<file path="src/rtl/truth_table_bist_if.sv">
// Request/result bundle between the BIST controller and its environment.
// The slave side is the controller; the master side supplies start and the block output.
interface truth_table_bist_if #(
    parameter int N_IN = 3
);
    logic                   start;
    logic [N_IN-1:0]        dut_in;
    logic                   dut_out;
    logic                   busy;
    logic                   done;
    logic                   pass;
    logic [(1<<N_IN)-1:0]   tt;
    logic [N_IN:0]          fail_count;
    logic [N_IN-1:0]        first_fail;

    modport master (
        output start, dut_out,
        input  dut_in, busy, done, pass, tt, fail_count, first_fail
    );

    modport slave (
        input  start, dut_out,
        output dut_in, busy, done, pass, tt, fail_count, first_fail
    );
endinterface

</file>
<file path="src/rtl/truth_table_bist.sv">
// Exhaustive truth-table self-test for a small N_IN-input, 1-output combinational block.
// Optional macro BIST_SYNC_EN adds a 2-flop synchronizer on dut_out (two extra settle cycles).
module truth_table_bist #(
    parameter int                   N_IN     = 3,
    parameter logic [(1<<N_IN)-1:0] EXPECTED = 8'h96,
    parameter int                   SETTLE   = 2
) (
    input logic               clk,
    input logic               reset,
    truth_table_bist_if.slave bus
);
    localparam int N_PAT = 1 << N_IN;
`ifdef BIST_SYNC_EN
    localparam int EFF_SETTLE = SETTLE + 2;
`else
    localparam int EFF_SETTLE = SETTLE;
`endif
    localparam int              CW     = (EFF_SETTLE > 1) ? $clog2(EFF_SETTLE) : 1;
    localparam logic [CW-1:0]   RELOAD = CW'(EFF_SETTLE - 1);
    localparam logic [N_IN-1:0] LAST   = '1;

    typedef enum logic [1:0] {
        S_IDLE,
        S_SETTLE,
        S_SAMPLE,
        S_DONE
    } state_t;

    state_t            r_state;
    state_t            w_next;
    logic [CW-1:0]     r_cnt;
    logic [N_IN-1:0]   r_dut_in;
    logic [N_IN-1:0]   r_first_fail;
    logic [N_PAT-1:0]  r_tt;
    logic [N_IN:0]     r_fail_count;
    logic              r_busy;
    logic              r_done;
    logic              r_pass;

    logic              w_sample;
    logic              w_accept;
    logic              w_mismatch;
    logic              w_last;
    logic [N_IN:0]     w_fail_next;

`ifdef BIST_SYNC_EN
    logic [1:0] r_sync;
    always_ff @(posedge clk or posedge reset) begin
        if (reset) r_sync <= '0;
        else       r_sync <= {r_sync[0], bus.dut_out};
    end
    assign w_sample = r_sync[1];
`else
    assign w_sample = bus.dut_out;
`endif

    assign w_accept    = bus.start && (r_state == S_IDLE || r_state == S_DONE);
    assign w_mismatch  = (w_sample != EXPECTED[r_dut_in]);
    assign w_fail_next = r_fail_count + {{N_IN{1'b0}}, w_mismatch};
    assign w_last      = (r_dut_in == LAST);

    // NOTE: sequential state uses <= so every flop samples pre-edge values; blocking here would race.
    always_ff @(posedge clk or posedge reset) begin
        if (reset) r_state <= S_IDLE;
        else       r_state <= w_next;
    end

    // NOTE: defaulting w_next before the case keeps this block free of inferred latches.
    always_comb begin
        w_next = r_state;
        case (r_state)
            S_IDLE, S_DONE: if (w_accept) w_next = S_SETTLE;
            S_SETTLE:       if (r_cnt == '0) w_next = S_SAMPLE;
            S_SAMPLE:       w_next = w_last ? S_DONE : S_SETTLE;
            default:        w_next = S_IDLE;
        endcase
    end

    always_ff @(posedge clk or posedge reset) begin
        if (reset) begin
            r_cnt        <= '0;
            r_dut_in     <= '0;
            r_first_fail <= '0;
            r_tt         <= '0;
            r_fail_count <= '0;
            r_busy       <= 1'b0;
            r_done       <= 1'b0;
            r_pass       <= 1'b0;
        end else begin
            case (r_state)
                S_IDLE, S_DONE: begin
                    if (w_accept) begin
                        r_cnt        <= RELOAD;
                        r_dut_in     <= '0;
                        r_first_fail <= '0;
                        r_tt         <= '0;
                        r_fail_count <= '0;
                        r_busy       <= 1'b1;
                        r_done       <= 1'b0;
                        r_pass       <= 1'b0;
                    end
                end
                S_SETTLE: begin
                    if (r_cnt != '0) r_cnt <= r_cnt - 1'b1;
                end
                S_SAMPLE: begin
                    r_tt[r_dut_in] <= w_sample;
                    r_fail_count   <= w_fail_next;
                    // Only the first mismatch of the sweep is recorded.
                    if (w_mismatch && r_fail_count == '0) r_first_fail <= r_dut_in;
                    if (w_last) begin
                        r_busy <= 1'b0;
                        r_done <= 1'b1;
                        r_pass <= (w_fail_next == '0);
                    end else begin
                        r_dut_in <= r_dut_in + 1'b1;
                        r_cnt    <= RELOAD;
                    end
                end
                default: ;
            endcase
        end
    end

    assign bus.dut_in     = r_dut_in;
    assign bus.busy       = r_busy;
    assign bus.done       = r_done;
    assign bus.pass       = r_pass;
    assign bus.tt         = r_tt;
    assign bus.fail_count = r_fail_count;
    assign bus.first_fail = r_first_fail;
endmodule

</file>
<file path="src/flat_wrapper.sv">
// flat-port wrapper written by rule: the top's interface ports become plain ports
module truth_table_bist_flat 
#(
    parameter int                   N_IN     = 3,
    parameter logic [(1<<N_IN)-1:0] EXPECTED = 8'h96,
    parameter int                   SETTLE   = 2
)
  (clk, reset, bus_start, bus_dut_out, bus_dut_in, bus_busy, bus_done, bus_pass, bus_tt, bus_fail_count, bus_first_fail);
  truth_table_bist_if #(.N_IN(N_IN)) bus_i ();
  input logic clk;
  input logic reset;
  input wire logic [$bits(bus_i.start)-1:0] bus_start;
  input wire logic [$bits(bus_i.dut_out)-1:0] bus_dut_out;
  output wire logic [$bits(bus_i.dut_in)-1:0] bus_dut_in;
  output wire logic [$bits(bus_i.busy)-1:0] bus_busy;
  output wire logic [$bits(bus_i.done)-1:0] bus_done;
  output wire logic [$bits(bus_i.pass)-1:0] bus_pass;
  output wire logic [$bits(bus_i.tt)-1:0] bus_tt;
  output wire logic [$bits(bus_i.fail_count)-1:0] bus_fail_count;
  output wire logic [$bits(bus_i.first_fail)-1:0] bus_first_fail;
  assign bus_i.start = bus_start;
  assign bus_i.dut_out = bus_dut_out;
  assign bus_dut_in = bus_i.dut_in;
  assign bus_busy = bus_i.busy;
  assign bus_done = bus_i.done;
  assign bus_pass = bus_i.pass;
  assign bus_tt = bus_i.tt;
  assign bus_fail_count = bus_i.fail_count;
  assign bus_first_fail = bus_i.first_fail;
  truth_table_bist #(.N_IN(N_IN), .EXPECTED(EXPECTED), .SETTLE(SETTLE)) u_core (.clk(clk), .reset(reset), .bus(bus_i));
endmodule
</file>
<file path="config.mk">
export PLATFORM = ihp-sg13g2
export DESIGN_NAME = truth_table_bist_flat
export DESIGN_NICKNAME = d
export VERILOG_FILES = /design/src/rtl/truth_table_bist_if.sv /design/src/rtl/truth_table_bist.sv /design/src/flat_wrapper.sv
export SDC_FILE = /design/constraint.sdc
export NUM_CORES = 1
export LEC_CHECK = 0
export ABC_AREA = 1
export BUFFER_PORTS_ARGS = -buffer_cell sg13g2_buf_2
export CAP_MARGIN = 20
export CORE_MARGIN = 20
export CORE_UTILIZATION = 59
export CTS_CLUSTER_SIZE = 4
export DETAILED_ROUTE_END_ITERATION = 10
export GPL_ROUTABILITY_DRIVEN = 0
export HOLD_SLACK_MARGIN = 0.12
export PLACE_DENSITY = 0.86
export SYNTH_ARGS = -nofsm -noshare
export SYNTH_HDL_FRONTEND = slang
export SYNTH_SLANG_ARGS = --single-unit
</file>
<file path="constraint.sdc">
create_clock -name clk -period 3.34 [get_ports clk]
set_clock_uncertainty 0.05 [all_clocks]
set_input_delay 0.334 -clock clk [delete_from_list [all_inputs] [get_ports clk]]
set_output_delay 0.334 -clock clk [all_outputs]
set_load 0.05 [all_outputs]
</file>
==> results of run 1 <==
## how the worst max path moves through the flow
stage / to / start / slack, ns / cells after the start
finish: u_core.bus.pass$_DFFE_PP0P_ / u_core.bus.dut_in[0]$_DFFE_PP0P_ / 1.87 / 11
global route: u_core.bus.pass$_DFFE_PP0P_ / u_core.bus.dut_in[0]$_DFFE_PP0P_ / 1.70 / 11
CTS: u_core.bus.pass$_DFFE_PP0P_ / u_core.bus.dut_in[0]$_DFFE_PP0P_ / 1.86 / 11
detailed placement: u_core.bus.pass$_DFFE_PP0P_ / u_core.bus.dut_in[0]$_DFFE_PP0P_ / 1.89 / 11
global placement: u_core.bus.tt[7]$_DFFE_PP0P_ / bus_start / 1.96 / 7
floorplan: u_core.bus.fail_count[3]$_DFFE_PP0P_ / u_core.bus.dut_in[0]$_DFFE_PP0P_ / 2.03 / 9
## flip-flops by register name (all words and copies together) (netlist names)
| name | cells |
|---|---|
| u_core.bus.tt | 8 |
| u_core.bus.fail_count | 4 |
| u_core.bus.dut_in | 3 |
| u_core.bus.first_fail | 3 |
| u_core.r_state | 2 |
| u_core.bus.busy | 1 |
| u_core.bus.done | 1 |
| u_core.bus.pass | 1 |
| u_core.r_cnt | 1 |
## worst max-delay path: stages, from the launching register on
cell	delay, ns
sg13g2_dfrbpq_1	0.22
sg13g2_buf_1	0.18
sg13g2_nand2_1	0.11
sg13g2_inv_1	0.07
sg13g2_nand2_1	0.09
sg13g2_nor2_1	0.18
sg13g2_inv_1	0.10
sg13g2_nor2_1	0.08
sg13g2_nand2_1	0.07
sg13g2_nor2_1	0.10
sg13g2_nand2_1	0.07
sg13g2_nand2_1	0.03
## stage by stage
step | cells | cell area [µm²] | worst slack (ns) | hold slack (ns) | power (µW)
floorplan | 150 | 2280 | 2.03 | 0.242 | 839
global placement | 178 | 2470 | 1.96 | 0.233 | 895
detailed placement | 178 | 2470 | 1.89 | 0.233 | 907
CTS | 183 | 2510 | 1.86 | 0.251 | 991
global route | 183 | 2510 | 1.70 | 0.264 | 1050
finish | 183 | 2510 | 1.87 | 0.248 | 990
## cell families after synthesis
family	synth area share, %
AND/OR/NAND/NOR	21.2
AO/OA/AOI/OAI	14.0
buffers and inverters	9.47
flip-flops	51.6
XOR/XNOR	3.82
## synth_stat cells
library cell,count
sg13g2_nand2_2,6
sg13g2_nor2_2,2
sg13g2_a21oi_2,1
sg13g2_inv_2,2
sg13g2_a21oi_1,5
sg13g2_nand3_1,5
sg13g2_buf_16,1
sg13g2_dfrbpq_1,24
sg13g2_nor2_1,21
sg13g2_nor4_1,1
sg13g2_xor2_1,2
sg13g2_o21ai_1,23
sg13g2_a21o_1,4
sg13g2_buf_8,1
sg13g2_xnor2_1,4
sg13g2_inv_1,21
sg13g2_buf_2,2
sg13g2_nand2_1,22
sg13g2_nor3_1,2
sg13g2_nand2b_1,1
## area by class of cell
cell class | count | area, µm² | share of cell area, %
timing repair buffer | 32 | 276 | 11.0
multi-input combinational | 99 | 889 | 35.4
clock buffer | 5 | 45.4 | 1.80
inverter | 23 | 129 | 5.12
sequential | 24 | 1180 | 46.8
## routing by layer
layer	track usage (%)	up-vias	routed length, µm
Metal1	-	559	-
Metal2	13.7	456	2080
Metal3	8.93	23	1790
Metal5	0	-	0
Metal4	0.138	0	128
## placed cells by master (no fill, tap or decap), drive strengths merged
cell,count
a21oi,6
o21ai,23
nor3,2
nand2b,1
inv,23
dfrbpq,24
xor2,2
nand2,28
xnor2,4
a21o,4
nand3,5
nor4,1
nor2,23
buf,37
## report_power, final
group,internal [µW],switching [µW]
combinational,108,274
clock,30.1,58.7
sequential,481,37.7
==> out/qor.tcl, run 1 <==
set qor(cts.htree.levels) 2
set qor(timing.hold.worst.class) {reg2reg}
set qor(avgRoutedWirePerCell_um) 21.8
set qor(drt_iter0_markers) 58
set qor(ctsLongestPathBuffers) 2
set qor(drive_above_1_share_pct) 21.9
set qor(drt_pass_1_iters) 4
set qor(run_status) {finished clean}
set qor(cts-resized-gates) 0
set qor(worstPathRequired_ns) 3.38
set qor(cts_setup_buffers) 0
set qor(areaGrowthSynthToFinish_pct) 10.3
set qor(ys_seq_elements) 24
set qor(hold_path.startpoint) {u_core.bus.tt[4]$_DFFE_PP0P_}
set qor(worstPathArrival_ns) 1.50
set qor(layout_min_cycle_time_ns) 1.47
set qor(drc) 0
set qor(num_rows) 15
set qor(vias_in_the_first_global_route) 1077
set qor(yosysWarningCount) 1
set qor(synth.yosys.seq_area_share_pct) 51.6
set qor(min_to) {u_core.bus.tt[4]$_DFFE_PP0P_}
set qor(worst_ir_drop_on_vdd_mv) 4.05
set qor(syn_nets) 154
set qor(nets) 189
set qor(worst-r2r-cell-count) 11
set qor(numCtsBuffers) 5
set qor(path_max_fanout) 8
set qor(via_count) 1038
set qor(worstSetupPathType) {reg2reg}
set qor(place.port_buffers) 24
set qor(track_usage_pct) 5.53
set qor(tritoncts_clock_tree) {done}
set qor(via_per_instance_ratio) 5.67
set qor(p_leak_uw) 0.0749
set qor(finish.utilization_pct) 71.6
set qor(worst-slew-pin-transition_ns) 0.417
set qor(power_per_cell_area_nw_per_um2) 394
set qor(holdPathStages) 2
set qor(post-synth-top-area-fraction_pct) 51.6
set qor(die_area_um2) 10400
set qor(setup_viol) 0
set qor(design.core.area_um2) 3510
set qor(hpwl_um) 3130
set qor(antenna_violating_nets_post_route) 0
set qor(floorplan.tapcells) 0
set qor(synth.distinct_cells) 20
set qor(die_h_um) 102
set qor(grt_overflow_total) 0
set qor(worstReg2RegStart) {u_core.bus.dut_in[0]$_DFFE_PP0P_}
set qor(post_synth_instance_area_um2) 2280
set qor(floorplan.initialDensity_pct) 65.0
set qor(antenna_cells) 0
set qor(max-slew-margin-rel_pct) 83.4
set qor(synthesis.instances) 150
set qor(ff2ff_setup_slack_ns) 1.87
set qor(min_period_over_period_pct) 43.9
set qor(timing.max_cap.violations) 0
set qor(worst_skew_pair.late_latency_ns) 0.20
set qor(clkSlewWorstSetupHoldPaths_ns) 0.07
set qor(hold_violations) 0
set qor(unrepaired_setup_endpoints_after_global_routing) {no}
set qor(clockRootBuffer) {sg13g2_buf_2}
set qor(top_level_ports) 25
set qor(grt_start_max_net_pins) 9
set qor(synth_area_per_cell_um2) 15.2
set qor(fillerInstances) 165
set qor(timing.setup.tns_ns) 0
set qor(maxClockFrequency_mhz) 683
set qor(regToRegEndpoint) {u_core.bus.pass$_DFFE_PP0P_}
set qor(worst_setup_path_start_kind) {flip-flop}
set qor(routed_wirelength_um) 3990
set qor(pins_over_their_fanout_limit) 0
set qor(number_of_max_slew_violations_in_the_final_report) 0
set qor(grt_pass1_wl_um) 6350
set qor(antenna_found_initial) 0
set qor(netlist.top_cell.by_area) {sg13g2_dfrbpq_1}
set qor(die_x_um) 102
set qor(critPathCaptureType) {flip-flop}
set qor(clock-sinks) 24
set qor(post_synth_main_area_contributors) {sg13g2_dfrbpq_1, sg13g2_o21ai_1, sg13g2_nand2_1}
set qor(cts_hold_buf) 0
Power figures use the tool's default switching activity.
==> run 2: changes to the inputs <==
--- a/config.mk
+++ b/config.mk
@@ -9,12 +9,12 @@
 export BUFFER_PORTS_ARGS = -buffer_cell sg13g2_buf_2
 export CAP_MARGIN = 20
 export CORE_MARGIN = 20
-export CORE_UTILIZATION = 59
+export CORE_UTILIZATION = 50
 export CTS_CLUSTER_SIZE = 4
 export DETAILED_ROUTE_END_ITERATION = 10
 export GPL_ROUTABILITY_DRIVEN = 0
 export HOLD_SLACK_MARGIN = 0.12
-export PLACE_DENSITY = 0.86
+export PLACE_DENSITY = 0.77
 export SYNTH_ARGS = -nofsm -noshare
 export SYNTH_HDL_FRONTEND = slang
 export SYNTH_SLANG_ARGS = --single-unit
==> constraint.sdc (replaced) <==
create_clock -name clk -period 1.3 [get_ports clk]
set_clock_uncertainty 0.05 [all_clocks]
set_input_delay 0.13 -clock clk [delete_from_list [all_inputs] [get_ports clk]]
set_output_delay 0.13 -clock clk [all_outputs]
set_load 0.05 [all_outputs]
==> run 2 against run 1 <==
  * Worst setup slack got worse by 1.8 ns
  * Global-route usage fell by 0.12 points
  * Die area rose by 11%
  * Maximum frequency rose by 21%
  * Wire length rose by 6.2%
  * Total power rose to 2.6 times the previous value
  * Critical path depth fell by 3
  * Largest cell class unchanged
  * Critical path type unchanged
==> out/qor.tcl, run 2 (synthesized netlist as in run 1, its figures left out) <==
set qor(nets) 196 ;# was 189
set qor(hold_violations) 0 ;# unchanged
set qor(areaGrowthSynthToFinish_pct) 14.4 ;# was 10.3%
set qor(floorplan.tapcells) 0 ;# unchanged
set qor(ctsLongestPathBuffers) 2 ;# unchanged
set qor(layout_min_cycle_time_ns) 1.21 ;# was 1.47 ns
set qor(track_usage_pct) 5.41 ;# was 5.53%
set qor(antenna_found_initial) 0 ;# unchanged
set qor(unrepaired_setup_endpoints_after_global_routing) {no} ;# unchanged
set qor(power_frac_clock_pct) 9.7 ;# was 9.0%
set qor(antenna_cells) 0 ;# unchanged
set qor(min_period_over_period_pct) 93.2 ;# was 43.9%
set qor(timing.setup.tns_ns) 0 ;# unchanged
set qor(number_of_max_slew_violations_in_the_final_report) 0 ;# unchanged
set qor(timing.hold.worst.class) {in2reg} ;# was reg2reg
set qor(crit_path_cell_trace) {xor2_1 > nand2_2 > nand2_2 > nand3_1 > nor2_2 > xnor2_1 > nand2_1 > nand2_1} ;# was buf_1 > nand2_1 > inv_1 > nand2_1 > nor2_1 > inv_1 > nor2_1 > nand2_1 > nor2_1 > nand2_1 > nand2_1
set qor(pins_over_their_fanout_limit) 0 ;# unchanged
set qor(place.detailed.instances) 181 ;# was 178
set qor(power_per_cell_area_nw_per_um2) 1000 ;# was 394 nW/µm²
set qor(grt_start_max_net_pins) 9 ;# unchanged
set qor(max-slew-margin-rel_pct) 88.9 ;# was 83.4%
set qor(critPathCaptureType) {flip-flop} ;# unchanged
set qor(via_count) 1116 ;# was 1038
set qor(worst_setup_path_start_kind) {flip-flop} ;# unchanged
set qor(flip_flop_count_of_the_largest_register_after_layout) 8 ;# unchanged
set qor(power_report.internal_total_uw) 1640 ;# was 620 µW
set qor(drt_iter0_markers) 67 ;# was 58
set qor(setup_viol) 0 ;# unchanged
set qor(drc) 0 ;# unchanged
set qor(worst-slew-pin-transition_ns) 0.279 ;# was 0.417 ns
set qor(avgRoutedWirePerCell_um) 22.0 ;# was 21.8 µm
set qor(tritoncts_clock_tree) {done} ;# unchanged
set qor(maxClockFrequency_mhz) 826 ;# was 683 MHz
set qor(numCtsBuffers) 5 ;# unchanged
set qor(routed_wirelength_um) 4240 ;# was 3990 µm
set qor(place.port_buffers) 24 ;# unchanged
set qor(clkSlewWorstSetupHoldPaths_ns) 0.07 ;# about the same
set qor(drive_above_1_share_pct) 21.8 ;# was 21.9%
set qor(floorplan.initialDensity_pct) 52.8 ;# was 65.0%
set qor(share_seq_of_total_power_pct) 51.3 ;# was 52.4%
set qor(clockRootBuffer) {sg13g2_buf_2} ;# unchanged
set qor(top_level_ports) 25 ;# unchanged
set qor(worstPathRequired_ns) 1.35 ;# was 3.38 ns
set qor(power.switching_uw) 967 ;# was 370 µW
set qor(run_status) {finished clean} ;# unchanged
set qor(clock-sinks) 24 ;# unchanged
set qor(most_frequent_cells_in_the_layout) {sg13g2_buf_2, sg13g2_o21ai_1, sg13g2_nand2_1, sg13g2_dfrbpq_1} ;# was sg13g2_buf_2, sg13g2_dfrbpq_1, sg13g2_o21ai_1, sg13g2_nand2_1
set qor(hpwl_um) 3320 ;# was 3130 µm
set qor(vias_in_the_first_global_route) 1085 ;# was 1077
set qor(num_rows) 17 ;# was 15
set qor(mostFrequentLayoutCell) {sg13g2_buf_2} ;# unchanged
set qor(worst_ir_drop_on_vdd_mv) 5.29 ;# was 4.05 mV
set qor(via_per_instance_ratio) 5.78 ;# was 5.67
set qor(worst_skew_pair.late_latency_ns) 0.20 ;# about the same
set qor(power_switching_share_pct) 37.1 ;# was 37.4%
set qor(layout.cells.non_filler) 193 ;# was 183
set qor(die_area_um2) 11600 ;# was 10400 µm²
set qor(worstPathArrival_ns) 1.26 ;# was 1.50 ns
set qor(slowest_delay_ns) 0.26 ;# was 0.22 ns
set qor(die_h_um) 108 ;# was 102 µm
set qor(design.core.area_um2) 4320 ;# was 3510 µm²
set qor(grt_overflow_total) 0 ;# unchanged
set qor(p_leak_uw) 0.118 ;# was 0.0749 µW
set qor(grt_pass1_wl_um) 6620 ;# was 6350 µm
set qor(cts.htree.levels) 2 ;# unchanged
set qor(slowest_stage) {sg13g2_dfrbpq_1} ;# unchanged
set qor(antenna_violating_nets_post_route) 0 ;# unchanged
set qor(comb_power_share_pct) 38.9 ;# was 38.6%
set qor(worstSetupPathType) {reg2reg} ;# unchanged
set qor(timing.max_cap.violations) 0 ;# unchanged
set qor(die_x_um) 108 ;# was 102 µm
set qor(drt_pass_1_iters) 4 ;# unchanged
set qor(path_max_fanout) 5 ;# was 8
[run 2: layout make-up]
type | count | area, µm²
fill | 243 | 1710
inverter | 23 | 129
clock buffer | 8 | 67.1
sequential | 24 | 1180
timing repair buffer | 39 | 345
multi-input combinational | 99 | 889
[run 2: per-stage QoR]
| stage | cell area, µm² | hold slack, ns | util, % | setup slack, ns | power, µW |
|---|---|---|---|---|---|
| after floorplan | 2280 | 0.223 | - | 0.0238 | 2160 |
| after global placement | 2490 | 0.233 | 57.7 | 0.196 | 2320 |
| after CTS | 2590 | 0.223 | 60.0 | 0.0488 | 2600 |
| final | 2610 | 0.223 | 60.4 | 0.0890 | 2610 |
| after global routing | 2610 | 0.237 | 60.4 | 0.000214 | 2750 |
| after detailed placement | 2490 | 0.233 | 57.7 | 0.0825 | 2350 |
[run 2: power by group through the flow]
| stage | logic (µW) | registers (µW) | clock network (µW) |
|---|---|---|---|
| after CTS | 1000 | 1340 | 259 |
| after global placement | 962 | 1360 | 0 |
| after global routing | 1120 | 1350 | 280 |
| after detailed placement | 986 | 1370 | 0 |
| after floorplan | 600 | 1560 | 0 |
| final | 1020 | 1340 | 254 |
[run 2: routing by layer]
metal | routed length (µm) | vias up | GRT usage [%]
Metal4 | 249 | 0 | 0
Metal3 | 1710 | 40 | 7.84
Metal5 | 0 | - | 0
Metal1 | - | 576 | -
Metal2 | 2280 | 500 | 14.7
[run 2: repair_timing]
action                                  in CTS  in global routing
setup buffers                                0                  2
hold endpoints to repair                     2                  0
gates resized for setup                      0                  1
endpoints found under the setup margin       0                  6
hold buffers                                 2                  0
[run 2: path summary, 6_finish.rpt]
path	startpoint	to	cells after the start	slack [ns]
setup / recovery	u_core.bus.dut_in[2]$_DFFE_PP0P_	u_core.bus.pass$_DFFE_PP0P_	8	0.09
hold / removal	bus_dut_out	u_core.bus.tt[7]$_DFFE_PP0P_	3	0.22
setup reg to reg	u_core.bus.dut_in[2]$_DFFE_PP0P_	u_core.bus.pass$_DFFE_PP0P_	8	0.09
hold reg to reg	u_core.bus.tt[0]$_DFFE_PP0P_	u_core.bus.tt[0]$_DFFE_PP0P_	2	0.25
max in group asynchronous	reset	u_core.bus.first_fail[2]$_DFFE_PP0P_	4	0.41
min in group asynchronous	reset	u_core.bus.dut_in[2]$_DFFE_PP0P_	3	0.48
[run 2: critical path: cells and delay by family (launching register included)]
family	cells	cell delay, ns
xor+xnor	2	0.27
flops	1	0.26
simple gates	6	0.52
==> run 3: changes to the inputs <==
--- a/config.mk
+++ b/config.mk
@@ -9,12 +9,12 @@
 export BUFFER_PORTS_ARGS = -buffer_cell sg13g2_buf_2
 export CAP_MARGIN = 20
 export CORE_MARGIN = 20
-export CORE_UTILIZATION = 50
+export CORE_UTILIZATION = 45
 export CTS_CLUSTER_SIZE = 4
 export DETAILED_ROUTE_END_ITERATION = 10
-export GPL_ROUTABILITY_DRIVEN = 0
+export GPL_ROUTABILITY_DRIVEN = 1
 export HOLD_SLACK_MARGIN = 0.12
-export PLACE_DENSITY = 0.77
+export PLACE_DENSITY = 0.7
 export SYNTH_ARGS = -nofsm -noshare
 export SYNTH_HDL_FRONTEND = slang
 export SYNTH_SLANG_ARGS = --single-unit
==> run 3 against run 2 <==
  * Wire length shrank 3.6%
  * Final area grew 0.63%
  * Flip-flop and latch count is the same
  * Sequential share of layout area shrank 0.28 points
  * Die area grew 6.9%
  * Utilization shrank 5.7 points
  * Global-route usage shrank 0.63 points
  * Combinational power is essentially flat
  * Total power grew 3.1%
  * Critical path depth grew 2
  * Via count shrank 5.1%
  * Sequential power is essentially flat
==> out/qor.tcl, run 3 (synthesized netlist as in run 1, its figures left out) <==
set qor(run_status) {finished clean} ;# unchanged
set qor(timing.hold.worst.class) {in2reg} ;# unchanged
set qor(design.core.area_um2) 4800 ;# was 4320 µm²
set qor(slowest_stage) {sg13g2_dfrbpq_2} ;# was sg13g2_dfrbpq_1
set qor(cts.htree.levels) 2 ;# unchanged
set qor(die_h_um) 111 ;# was 108 µm
set qor(max-slew-margin-rel_pct) 89.5 ;# was 88.9%
set qor(place.port_buffers) 24 ;# unchanged
set qor(multiInputGateArea_um2) 889 ;# unchanged
set qor(antenna_violating_nets_post_route) 0 ;# unchanged
set qor(dpl_cell_area_um2) 2490 ;# unchanged
set qor(crit_path_cell_trace) {inv_1 > nand2_2 > nand2_2 > nand2_2 > nand2_2 > nand3_1 > nor2_2 > xor2_1 > nand2_1 > nand2_1} ;# was xor2_1 > nand2_2 > nand2_2 > nand3_1 > nor2_2 > xnor2_1 > nand2_1 > nand2_1
set qor(most_frequent_cells_in_the_layout) {sg13g2_buf_2, sg13g2_o21ai_1, sg13g2_nand2_1, sg13g2_dfrbpq_1} ;# unchanged
set qor(die_area_um2) 12400 ;# was 11600 µm²
set qor(hold_path.startpoint) {bus_start} ;# was bus_dut_out
set qor(timing.max_cap.violations) 0 ;# unchanged
set qor(p_leak_uw) 0.147 ;# was 0.118 µW
set qor(setup_viol) 0 ;# unchanged
set qor(mostFrequentLayoutCell) {sg13g2_buf_2} ;# unchanged
set qor(hpwl_um) 3180 ;# was 3320 µm
set qor(avgRoutedWirePerCell_um) 21.1 ;# was 22.0 µm
set qor(tritoncts_clock_tree) {done} ;# unchanged
set qor(top_level_ports) 25 ;# unchanged
set qor(clock-sinks) 24 ;# unchanged
set qor(min_period_over_period_pct) 89.9 ;# was 93.2%
set qor(ff2ff_setup_slack_ns) 0.13 ;# was 0.09 ns
set qor(fillerInstances) 280 ;# was 243
set qor(slowest_delay_ns) 0.23 ;# was 0.26 ns
set qor(number_of_max_slew_violations_in_the_final_report) 0 ;# unchanged
set qor(vias_in_the_first_global_route) 1088 ;# was 1085
set qor(area.sequential_um2) 1180 ;# unchanged
set qor(unrepaired_setup_endpoints_after_global_routing) {no} ;# unchanged
set qor(grt_overflow_total) 0 ;# unchanged
set qor(worstSetupPathType) {reg2reg} ;# unchanged
set qor(routed_wirelength_um) 4090 ;# was 4240 µm
set qor(floorplan.tapcells) 0 ;# unchanged
set qor(critPathMostFrequentCell) {sg13g2_nand2_2}
set qor(antenna_cells) 0 ;# unchanged
set qor(worstReg2RegStart) {u_core.bus.dut_in[1]$_DFFE_PP0P_} ;# was u_core.bus.dut_in[2]$_DFFE_PP0P_
set qor(flip_flop_count_of_the_largest_register_after_layout) 8 ;# unchanged
set qor(gp_routability_congestion) 0.503
set qor(worst_setup_path_start_kind) {flip-flop} ;# unchanged
set qor(grt_pass1_wl_um) 6450 ;# was 6620 µm
set qor(track_usage_pct) 4.78 ;# was 5.41%
set qor(layout_min_cycle_time_ns) 1.17 ;# was 1.21 ns
set qor(nets) 197 ;# was 196
set qor(worstPathRequired_ns) 1.33 ;# was 1.35 ns
set qor(num_rows) 18 ;# was 17
set qor(worst_ir_drop_on_vdd_mv) 11.0 ;# was 5.29 mV
set qor(pins_over_their_fanout_limit) 0 ;# unchanged
set qor(fin_area_um2) 2630 ;# was 2610 µm²
set qor(worstPathArrival_ns) 1.20 ;# was 1.26 ns
set qor(areaGrowthSynthToFinish_pct) 15.1 ;# was 14.4%
set qor(clockRootBuffer) {sg13g2_buf_4} ;# was sg13g2_buf_2
set qor(drive_above_1_share_pct) 21.6 ;# was 21.8%
set qor(path_max_fanout) 8 ;# was 5
set qor(via_count) 1059 ;# was 1116
set qor(maxClockFrequency_mhz) 856 ;# was 826 MHz
set qor(numCtsBuffers) 5 ;# unchanged
set qor(timing.setup.tns_ns) 0 ;# unchanged
set qor(grt_start_max_net_pins) 9 ;# unchanged
set qor(drt_pass_1_iters) 4 ;# unchanged
set qor(floorplan.initialDensity_pct) 47.5 ;# was 52.8%
set qor(critPathCaptureType) {flip-flop} ;# unchanged
set qor(clkSlewWorstSetupHoldPaths_ns) 0.05 ;# was 0.07 ns
set qor(drc) 0 ;# unchanged
set qor(worst-slew-pin-transition_ns) 0.263 ;# was 0.279 ns
set qor(ctsLongestPathBuffers) 2 ;# unchanged
set qor(hold_violations) 0 ;# unchanged
set qor(power_per_cell_area_nw_per_um2) 1020 ;# was 1000 nW/µm²
set qor(drt_iter0_markers) 45 ;# was 67
set qor(die_x_um) 111 ;# was 108 µm
set qor(via_per_instance_ratio) 5.46 ;# was 5.78
set qor(critical_path.startpoint) {u_core.bus.dut_in[1]$_DFFE_PP0P_} ;# was u_core.bus.dut_in[2]$_DFFE_PP0P_
set qor(antenna_found_initial) 0 ;# unchanged
set qor(worst_skew_pair.late_latency_ns) 0.19 ;# was 0.20 ns
-- run 3: metal layers --
layer	GRT usage, %	routed length, µm	up-vias
Metal5	0	0	-
Metal4	0	91	0
Metal3	7.42	1740	16
Metal2	12.3	2260	462
Metal1	-	-	581
-- run 3: through the flow --
stage / setup WS, ns / instances / hold WS (ns) / util [%] / total power [µW]
2_1_floorplan: 0.0238 / 150 / 0.223 / - / 2160
3_3_place_gp: 0.125 / 181 / 0.232 / 51.9 / 2330
3_5_place_dp: 0.102 / 181 / 0.235 / 51.9 / 2350
4_1_cts: 0.0909 / 189 / 0.121 / 53.9 / 2680
5_1_grt: 0.0139 / 194 / 0.134 / 54.7 / 2850
6_report: 0.132 / 194 / 0.124 / 54.7 / 2690
-- run 3: worst paths after layout --
kind                                                   endpoint  cells after the start
max                        u_core.bus.fail_count[3]$_DFFE_PP0P_                     10
max in group asynchronous  u_core.bus.first_fail[1]$_DFFE_PP0P_                      3
min in group asynchronous  u_core.bus.fail_count[2]$_DFFE_PP0P_                      2
max reg2reg                u_core.bus.fail_count[3]$_DFFE_PP0P_                     10
min reg2reg                         u_core.bus.pass$_DFFE_PP0P_                      2
min                               u_core.r_state[0]$_DFFE_PP0P_                      3
-- run 3: worst max-delay path, delay by kind of cell (launching register included) --
family / cells / cell delay (ns)
buffers and inverters: 1 / 0.07
XOR/XNOR: 1 / 0.12
flip-flops: 1 / 0.23
AND/OR/NAND/NOR: 8 / 0.59
-- run 3: cell type report --
class,count,area share [%]
inverters,23,4.91
flip-flops and latches,24,44.9
multi-input cells,99,33.9
clock buffers,8,3.59
repair buffers,40,12.7
-- run 3: report_power, final --
group	switching, µW	internal [µW]
Clock	162	168
Combinational	696	306
Sequential	109	1250
Total	967	1720
-- run 3: what timing repair did --
item / CTS / global route
endpoints found under the setup margin: 0 / 8
gates resized for setup: 0 / 1
setup buffers: 0 / 5
hold buffers: 0 / 0
